**config.mk**
```make
export PLATFORM = asap7
export DESIGN_NAME = signal_debouncer
export DESIGN_NICKNAME = d
export VERILOG_FILES = /design/src/rtl/pdb_util_pkg.sv /design/src/rtl/debounce_channel.sv /design/src/rtl/signal_debouncer.sv
export SDC_FILE = /design/constraint.sdc
export NUM_CORES = 1
export LEC_CHECK = 0
export ABC_AREA = 1
export BUFFER_PORTS_ARGS = -buffer_cell BUFx2_ASAP7_75t_R
export CAP_MARGIN = 20
export CORE_MARGIN = 1
export CORE_UTILIZATION = 30
export CORNER = BC
export CTS_CLUSTER_DIAMETER = 30
export CTS_CLUSTER_SIZE = 10
export DETAILED_ROUTE_END_ITERATION = 8
export PLACE_DENSITY = 0.46
export SYNTH_ARGS = -nofsm -noshare
export SYNTH_HDL_FRONTEND = slang
export SYNTH_HIERARCHICAL = 1
export SYNTH_MINIMUM_KEEP_SIZE = 0
export SYNTH_SLANG_ARGS = --single-unit
export TNS_END_PERCENT = 10
```
**constraint.sdc**
```tcl
# times in ps, capacitances in fF
create_clock -name iClk -period 260 [get_ports iClk]
set_clock_uncertainty 5 [all_clocks]
set_input_delay 39 -clock iClk [delete_from_list [all_inputs] [get_ports iClk]]
set_output_delay 39 -clock iClk [all_outputs]
set_load 2 [all_outputs]
```
**src/rtl/pdb_util_pkg.sv**
```systemverilog
// Shared defaults and helpers for the power-good / presence input conditioning blocks.
package pdb_util_pkg;

    localparam int DEF_SYNC_STAGES    = 2;
    localparam int DEF_DEBOUNCE_TICKS = 16;
    localparam int GLITCH_CNT_W       = 8;

    // Number of bits needed to hold values 0..value-1.
    function automatic int clog2(input int value);
        int bits;
        int rem;
        bits = 0;
        rem  = value - 1;
        while (rem > 0) begin
            bits++;
            rem = rem >>> 1;
        end
        return bits;
    endfunction

endpackage

```
**src/rtl/debounce_channel.sv**
```systemverilog
// Single-bit synchronizer plus tick-based debounce filter with a registered change strobe.
// Exposes a glitch flag only when SIGNAL_DEBOUNCER_GLITCH_CNT_EN is defined.
module debounce_channel
    import pdb_util_pkg::*;
#(
    parameter int   SYNC_STAGES    = DEF_SYNC_STAGES,
    parameter int   DEBOUNCE_TICKS = DEF_DEBOUNCE_TICKS,
    parameter logic RST_VAL        = 1'b0
) (
    input  logic iClk,
    input  logic iRst_n,
    input  logic iTick,
    input  logic iSig,
    output logic oSig,
    output logic oChange
`ifdef SIGNAL_DEBOUNCER_GLITCH_CNT_EN
    ,
    output logic oGlitch
`endif
);

    localparam int                CNT_W    = clog2(DEBOUNCE_TICKS + 1);
    localparam logic [CNT_W-1:0]  CNT_LAST = CNT_W'(DEBOUNCE_TICKS - 1);

    logic [SYNC_STAGES-1:0] sync_p0;
    logic                   s;
    logic [CNT_W-1:0]       cnt;

    assign s = sync_p0[SYNC_STAGES-1];

    always_ff @(posedge iClk) begin
        if (!iRst_n) begin
            sync_p0 <= {SYNC_STAGES{RST_VAL}};
            oSig    <= RST_VAL;
            oChange <= 1'b0;
            cnt     <= '0;
        end else begin
            sync_p0 <= {sync_p0[SYNC_STAGES-2:0], iSig};
            oChange <= 1'b0;
            if (s != oSig) begin
                if (iTick) begin
                    if (cnt == CNT_LAST) begin
                        oSig    <= s;
                        oChange <= 1'b1;
                        cnt     <= '0;
                    end else begin
                        cnt <= cnt + CNT_W'(1);
                    end
                end
            end else begin
                // Level fell back before acceptance: drop the partial count.
                cnt <= '0;
            end
        end
    end

`ifdef SIGNAL_DEBOUNCER_GLITCH_CNT_EN
    assign oGlitch = (s == oSig) && (cnt != '0);
`endif

endmodule

```
**src/rtl/signal_debouncer.sv**
```systemverilog
// Multi-channel synchronizer + debounce filter feeding the edge-detect stage.
// Optional shared glitch counter enabled by SIGNAL_DEBOUNCER_GLITCH_CNT_EN.
module signal_debouncer
    import pdb_util_pkg::*;
#(
    parameter int CH             = 4,
    parameter int SYNC_STAGES    = DEF_SYNC_STAGES,
    parameter int DEBOUNCE_TICKS = DEF_DEBOUNCE_TICKS,
    parameter int RST_VAL        = 0
) (
    input  logic                    iClk,
    input  logic                    iRst_n,
    input  logic                    iTick,
    input  logic [CH-1:0]           iSig,
    output logic [CH-1:0]           oSig,
    output logic [CH-1:0]           oChange
`ifdef SIGNAL_DEBOUNCER_GLITCH_CNT_EN
    ,
    input  logic                    iGlitch_clr,
    output logic [GLITCH_CNT_W-1:0] oGlitch_cnt
`endif
);

`ifdef SIGNAL_DEBOUNCER_GLITCH_CNT_EN
    logic [CH-1:0] glitch;
`endif

    for (genvar g = 0; g < CH; g++) begin : g_ch
        debounce_channel #(
            .SYNC_STAGES   (SYNC_STAGES),
            .DEBOUNCE_TICKS(DEBOUNCE_TICKS),
            .RST_VAL       (RST_VAL[0])
        ) u_ch (
            .iClk   (iClk),
            .iRst_n (iRst_n),
            .iTick  (iTick),
            .iSig   (iSig[g]),
            .oSig   (oSig[g]),
            .oChange(oChange[g])
`ifdef SIGNAL_DEBOUNCER_GLITCH_CNT_EN
            ,
            .oGlitch(glitch[g])
`endif
        );
    end

`ifdef SIGNAL_DEBOUNCER_GLITCH_CNT_EN
    function automatic logic [GLITCH_CNT_W-1:0] sat_inc(input logic [GLITCH_CNT_W-1:0] v);
        return (v == '1) ? v : v + GLITCH_CNT_W'(1);
    endfunction

    // Several channels glitching in one cycle count once; clear wins.
    always_ff @(posedge iClk) begin
        if (!iRst_n) begin
            oGlitch_cnt <= '0;
        end else if (iGlitch_clr) begin
            oGlitch_cnt <= '0;
        end else if (|glitch) begin
            oGlitch_cnt <= sat_inc(oGlitch_cnt);
        end
    end
`endif

endmodule

```
Word-level counts from Yosys, hierarchy flattened

Cells that the tools add are included.

Register bits after elaboration: 36
Latch bits: 0
RAM bits: 0
ROM bits: 0
Output and inout bits: 8
Word-level logic and storage cells: 48
Memories: 0

Add/sub/neg operators: 4
Multiply operators: 0
Div/mod/pow operators: 0
Order comparisons: 0
Equal/unequal tests: 8
Shift-type cells: 0
Multiplexer cells: 8
Bitwise operators: 0
Reductions and logical operators: 12

Operators with widths:

| cell                                           | number |
|---|---|
| AND reduction 3 bit                            | 8 |
| adder 5 x 1 -> 5 bit (second input constant)   | 4 |
| == test 5 x 4 -> 1 bit (second input constant) | 4 |
| two-way mux 5 bit                              | 4 |
| AND reduction 2 bit                            | 4 |
| two-way mux 1 bit                              | 4 |
| != test 1 bit                                  | 4 |

Depth between registers and ports, before layout

Gate-level depths: netlist (run 1).

Depth after elaboration: 2
Mapped depth: 5
Gate-level depth less buffers: 5

Modules after synthesis

Netlist (run 1), hierarchy kept.

Modules (own cells, without submodules):

| module           | instances | cells an instance | area each (um^2) | seq. area each (um^2) |
|---|---|---|---|---|
| debounce_channel | 4         | 46                | 5.963            | 2.624 |

Least setup slack after synthesis (run 1)

No wires, ideal clock.

Path kind: register -> register
Start: reg g_ch[0].u_ch.cnt[0]
End: reg g_ch[0].u_ch.oSig
Setup time: 10.4 ps
Arrival: 111.6 ps
Data required time: 244.6 ps
Setup slack: 133.0 ps
Cell stages (with the launch flop): 6
Buffers on the path: 0
Clock period less this slack: 127.0 ps
Path through: DFFHQNx1 NOR2x1 NAND2x1 NOR2x1 NAND3x1 AOI21x1

Longest elaborated chain between the ends: 2

RTL lines:

| item                          | RTL line               | text |
|---|---|---|
| start, declared               | debounce_channel.sv:27 | `logic [CNT_W-1:0] cnt;` |
| start signal, assigned        | debounce_channel.sv:47 | `cnt <= cnt + CNT_W'(1);` |
| == test 5 x 4 -> 1 bit        | debounce_channel.sv:42 | `if (cnt == CNT_LAST) begin` |
| AND reduction 3 bit (no line) | -                      |  |
| end signal, assigned          | debounce_channel.sv:43 | `oSig <= s;` |
| end, declared                 | debounce_channel.sv:14 | `output logic oSig,` |

Every way passes these cells.
A chain may end at the register's enable or synchronous reset.

Worst setup path after layout (run 1)

Start: reg g_ch[2].u_ch.oSig
End: out oSig[2]

RTL lines:

| item                   | RTL line               | text |
|---|---|---|
| start, declared        | debounce_channel.sv:14 |  |
| start signal, assigned | debounce_channel.sv:43 |  |
| end, declared          | signal_debouncer.sv:15 | `output logic [CH-1:0] oSig,` |

No word-level cell between the ends.

==> results.py, run 1 <==
metrics = {
    "run_status": {
        "status": "completed",
    },
    "synth": {
        "yosysTopAreaCell": "DFFHQNx1",
        "yosysWarnings": 36,
        "netlist_instances": 184,
        "synth_compound_area_share_pct": 7.82,
        "async_flop_share_pct": 0,
        "synth_area_leaders": "DFFHQNx1, NAND2x1, NOR2x1",
        "ys_ff_latch": 36,
        "synth_seq_area_share_pct": 44.0,
        "ys.flop_type": "DFFHQNx1",
        "synth_adder_area_share_pct": 0,
        "synth_comb_area_leader": "simple AND/OR/NAND/NOR gates",
        "synth_top_cell_area_share_pct": 44.0,
        "synth_nets": 191,
        "yosys.cell_types.count": 13,
        "synthXorXnorAreaFrac_pct": 2.93,
        "synth-simple-area-share_pct": 39.4,
        "netlist_area_um2": 23.9,
        "syn_area_per_cell_um2": 0.130,
        "synth_common_cells": "DFFHQNx1, NAND2x1, NOR2x1, INVx1, AND3x1",
        "yosysMostFrequentCell": "DFFHQNx1",
    },
    "pwr": {
        "comb_power_share_pct": 6.1,
        "clockPowerShare_pct": 28.0,
        "sequentialPowerShare_pct": 65.8,
        "p_switching_uw": 79.0,
        "internal-power_uw": 243,
        "cellPowerDensity_nw_per_um2": 11900,
        "ir_drop_uv": 2040,
        "leakage_uw": 0.0153,
        "p_sw_share_pct": 24.6,
    },
    "setup_path": {
        "critPathMaxStageDelay_ps": 51,
        "path_buf_inv": 2,
        "start_kind": "register",
        "cp.required_ps": 216,
        "cp_slowest_cell": "DFFHQNx1",
        "r2r_cells": 5,
        "timing.rr.start": "g_ch[2].u_ch/cnt[0]",
        "cp_top_family": "flip-flops",
        "path_class": "register to primary output",
        "crit_chain": "INVx2 -> BUFx2",
        "regToRegSetupSlack_ps": 131,
        "reg2reg_to": "g_ch[2].u_ch/oSig",
        "critPathCaptureType": "primary output",
        "crit_arrival_ps": 120,
        "critPathMaxFanout": 3,
    },
    "timing": {
        "rsz0062_at_grt": "no",
        "maxSlewHeadroom_pct": 80.3,
        "finalHoldViolCount": 0,
        "finalSetupViolCount": 0,
        "finalSetupTns_ps": 0,
        "fmax_mhz": 6100,
        "worst_pin_slew_ps": 63.2,
        "slew_viol_final": 0,
        "min_period_ps": 164,
        "period_share_pct": 63.1,
    },
    "placement": {
        "hpwl_um": 248,
        "place_inst": 262,
        "port_buffers": 14,
        "gp_congestion": 0.532,
    },
    "cts": {
        "cts_made_buffers": 5,
        "htree_num_levels": 2,
        "worstSkewPairLatency_ps": 37,
        "cts-resized-gates": 0,
        "cts_setup_buffers": 0,
        "clock-root-buffer": "BUFx2",
        "cts_tree": "done",
        "clkSinkCount": 36,
        "clk_path_buf_depth": 2,
        "holdBufCountCts": 0,
        "clk_pin_slew_ps": 23,
    },
    "final_layout": {
        "area_growth_pct": 13.6,
        "layout-drive-gt1-share_pct": 19.2,
        "fin_nets": 212,
        "fin_cells": 267,
        "num-fill-cells": 371,
        "diodes": 0,
    },
    "hold_path": {
        "hold-path-endpoint": "g_ch[2].u_ch/sync_p0[0]",
        "holdCritPathClass": "input pin to register",
        "hold_depth": 2,
        "worstHoldStart": "iSig[2]",
    },
    "global_routing": {
        "grt_start_max_net_pins": 17,
        "gr-total-overflow": 0,
        "grt_pass1_wl_um": 560,
        "grtUsageTotal_pct": 3.62,
        "grt_pass1_vias": 1330,
    },
    "die": {
        "rows": 32,
        "io_pins": 15,
        "core_um2": 76.5,
        "start_util_pct": 31.2,
        "die_y_um": 10.9,
        "die_x_um": 10.9,
        "dieArea_um2": 119,
    },
    "flow_run": {
        "drv_cap": 0,
    },
    "route": {
        "drtAntennaViolNets": 0,
        "drc": 0,
        "routed_via_density": 5.16,
        "num_vias": 1378,
        "routedWlPerCell_um": 1.22,
        "routed_wirelength_um": 326,
        "drt_first_pass_iters": 3,
        "dr.first_iter.drc_count": 21,
    },
}
## registers in the layout, summed over array words and instances (netlist names)
register	count
g_ch.u_ch/sync_p0	8
g_ch.u_ch/oSig	4
g_ch.u_ch/cnt	20
g_ch.u_ch/oChange	4
## routing by layer
metal / vias up / track usage [%] / wire, µm
M4: 9 / 2.01 / 23
M7: - / 0 / 0
M5: 0 / 1.42 / 10
M3: 40 / 6.48 / 142
M1: 604 / - / -
M2: 725 / 7.96 / 150
M6: 0 / 0 / 0
## worst max path at each step
stage                                   start                   to  slack (ps)  depth (start not counted)
after global routing        g_ch[0].u_ch/oSig              oSig[0]          89                          2
after detailed placement                iTick  g_ch[0].u_ch/cnt[3]          90                          5
final                       g_ch[2].u_ch/oSig              oSig[2]          96                          2
after floorplan           g_ch[0].u_ch/cnt[0]    g_ch[0].u_ch/oSig         133                          5
after global placement                  iTick  g_ch[2].u_ch/cnt[3]          91                          5
after CTS                   g_ch[2].u_ch/oSig              oSig[2]          94                          2
## area by class of cell
cell class                      instances  area, µm²  share of cell area, %
Sequential cell                        36       10.5                   38.7
Multi-Input combinational cell        120       12.0                   44.1
Timing Repair Buffer                   14       1.02                   3.77
Inverter                               28       1.40                   5.16
Tap cell                               64       1.87                   6.89
Clock buffer                            5      0.365                   1.34
## worst reg2reg max path, stage by stage (launching register included)
cell and delay [ps]:
DFFHQNx1 51, NOR2x1 24, NAND2x1 16, NOR2x1 13, NAND3x1 12, AOI21x1 8
## cell usage in the layout, fill, tap and decap left out, drive strengths merged
cell	n
AND2	12
AND3	16
XOR2	4
OR4	4
AOI21	8
BUF	19
NAND3	8
NAND2	32
DFFHQN	36
INV	28
OAI21	8
NOR2	28
## power groups by stage
stage | clock [µW] | combinational (µW) | sequential (µW)
2_1_floorplan | 0 | 13.5 | 220
3_3_place_gp | 0 | 19.8 | 220
3_5_place_dp | 0 | 20.0 | 220
4_1_cts | 94.4 | 20.0 | 212
5_1_grt | 98.4 | 21.0 | 212
6_report | 90.2 | 19.8 | 212
## through the flow
stage          total power [µW]  cell area, µm²  setup slack [ps]  util (%)  hold slack (ps)
2_1_floorplan               234            23.9               133         -             27.6
3_3_place_gp                240            26.7              91.3      34.9             28.0
3_5_place_dp                240            26.7              89.9      34.9             28.0
4_1_cts                     326            27.1              93.8      35.4             4.81
5_1_grt                     331            27.1              88.9      35.4             3.33
6_report                    322            27.1              95.9      35.4             6.18
## logic make-up after synthesis
family,count (synthesis)
buf+inv,28
xor+xnor,4
simple gates,100
compound gates,16
flops,36
No activity file was read; power rests on OpenSTA's default activity.
==> inputs of run 2 (changes only) <==
==> constraint.sdc (replaced) <==
# times in ps, capacitances in fF
create_clock -name iClk -period 160 [get_ports iClk]
set_clock_uncertainty 5 [all_clocks]
set_input_delay 24 -clock iClk [delete_from_list [all_inputs] [get_ports iClk]]
set_output_delay 24 -clock iClk [all_outputs]
set_load 2 [all_outputs]
==> run 2 against run 1 <==
Combinational power grew 88%. Final area increased by 3.5%. Sequential share of layout area shrank 1.3 points. Clock power rose by 100%. Global-route usage barely moved. Core utilization up 1.2 points. Count of clock-buffer cells in the layout grew 3. First-iteration DRC count increased by 33%. Register-to-register slack worse by 100 ps. Hold slack worse by 3.4 ps. Critical endpoint is now oSig[0].
==> results.py, run 2 (synthesis gave the netlist of run 1 again) <==
metrics = {
    "hold_path": {
        "holdCritPathClass": "input pin to register",
    },
    "pwr": {
        "cellPowerDensity_nw_per_um2": 20100,
        "comb_power_share_pct": 6.6,
        "internal-power_uw": 428,
        "ir_drop_uv": 3220,
        "power_uw": 565,
        "p_switching_uw": 137,
        "sequentialPowerShare_pct": 60.9,
        "leakage_uw": 0.0159,
        "clockPowerShare_pct": 32.5,
        "p_sw_share_pct": 24.2,
    },
    "global_routing": {
        "grt.busiest_layer": "M2",
        "grt_pass1_wl_um": 567,
        "grt_pass1_vias": 1394,
        "use_m3_pct": 6.99,
        "gr-total-overflow": 0,
        "m2_usage_pct": 7.46,
        "use_m4_pct": 2.01,
        "grtUsageTotal_pct": 3.67,
        "grt_start_max_net_pins": 17,
    },
    "die": {
        "io_pins": 15,
        "die_y_um": 10.9,
        "core_um2": 76.5,
        "rows": 32,
        "dieArea_um2": 119,
        "start_util_pct": 31.2,
        "die_x_um": 10.9,
    },
    "setup_path": {
        "start_kind": "register",
        "cp.required_ps": 131,
        "path_class": "register to primary output",
        "crit_arrival_ps": 122,
        "critPathCaptureType": "primary output",
        "critPathMaxFanout": 3,
        "regToRegSetupSlack_ps": 30,
    },
    "final_layout": {
        "num-fill-cells": 385,
        "largest_reg_flops": 20,
        "fin_cells": 279,
        "layout-drive-gt1-share_pct": 23.7,
        "regMostFlops": "g_ch.u_ch/cnt",
        "fin_util_pct": 36.7,
        "area_growth_pct": 17.6,
        "fin_nets": 221,
        "diodes": 0,
        "final_common_cell": "DFFHQNx1",
        "final_cell_mix": "DFFHQNx1, NAND2x1, BUFx2, NOR2x1, INVx1",
        "top_regs": "g_ch.u_ch/cnt (20), g_ch.u_ch/sync_p0 (8)",
    },
    "placement": {
        "port_buffers": 14,
        "place_inst": 264,
        "hpwl_um": 252,
        "gp_congestion": 0.531,
    },
    "cts": {
        "worstSkewPairLatency_ps": 38,
        "clkSinkCount": 36,
        "clock-root-buffer": "BUFx2",
        "clk_pin_slew_ps": 24,
        "clk_path_buf_depth": 2,
        "cts_made_buffers": 5,
        "cts_setup_buffers": 0,
        "cts_tree": "done",
        "htree_num_levels": 2,
    },
    "run_status": {
        "status": "completed",
    },
    "route": {
        "drtAntennaViolNets": 0,
        "routed_via_density": 5.08,
        "routedWlPerCell_um": 1.17,
        "num_vias": 1416,
        "dr.first_iter.drc_count": 28,
        "drc": 0,
        "drt-m2-wl_um": 136,
        "wl_m3_um": 155,
        "route.m4.wl_um": 23,
        "routed_wirelength_um": 326,
        "drt_first_pass_iters": 3,
    },
    "timing": {
        "finalSetupTns_ps": 0,
        "min_period_ps": 151,
        "finalSetupViolCount": 0,
        "rsz0062_at_grt": "no",
        "maxSlewHeadroom_pct": 85.7,
        "slew_viol_final": 0,
        "period_share_pct": 94.1,
        "worst_pin_slew_ps": 45.7,
        "fmax_mhz": 6640,
        "finalHoldViolCount": 0,
        "holdWs_ps": 2.77,
    },
    "flow_run": {
        "drv_cap": 0,
    },
}
==> run 2: changes by cell type in the layout (fill, tap and decap cells not counted), sizes merged <==
cell / delta
BUF: +12
==> run 2: per-layer routing <==
metal	up-vias	part of all wire [%]
M5	0	3.1
M2	740	42
M6	0	0
M1	625	-
M7	-	0
M4	10	7.1
M3	41	48
==> run 2: timing repair <==
action | CTS | global route
hold buffers | 4 | 3
endpoints found under the setup margin | 0 | 0
hold endpoints to repair | 4 | 3
gates resized for setup | 0 | 0
==> run 2: path summary, 6_finish.rpt <==
path                                              start  depth (start not counted)                 endpoint
worst max-delay path                  g_ch[0].u_ch/oSig                          2                  oSig[0]
worst min-delay path                            iSig[1]                          3  g_ch[1].u_ch/sync_p0[0]
worst max register to register      g_ch[3].u_ch/cnt[0]                          5        g_ch[3].u_ch/oSig
worst min register to register  g_ch[1].u_ch/sync_p0[0]                          1  g_ch[1].u_ch/sync_p0[1]
==> run 2: final cells by class <==
| cell class | instances | area [µm²] | share of cell area [%] |
|---|---|---|---|
| clock buffer | 8 | 0.627 | 2.23 |
| inverter | 28 | 1.40 | 4.99 |
| multi-input combinational | 120 | 12.0 | 42.6 |
| sequential | 36 | 10.5 | 37.4 |
| tap | 64 | 1.87 | 6.65 |
| timing repair buffer | 23 | 1.71 | 6.08 |
==> run 2: power by group through the flow <==
stage	registers [µW]	logic, µW	clock network [µW]
floorplan	357	22.0	0
global placement	358	33.7	0
detailed placement	358	33.8	0
CTS	344	36.0	191
global route	345	39.2	200
finish	344	37.2	184
==> run 2: per-stage QoR <==
stage          worst slack, ps  area [µm²]
2_1_floorplan             33.0        23.9
3_3_place_gp              16.5        26.9
3_5_place_dp              14.9        26.9
4_1_cts                   7.55        27.8
5_1_grt                   2.17        28.1
6_report                  9.41        28.1
==> run 2: worst max-delay path: stages, from the launching register on <==
cell and delay (ps):
DFFHQNx1 52, INVx2 13, BUFx2 18
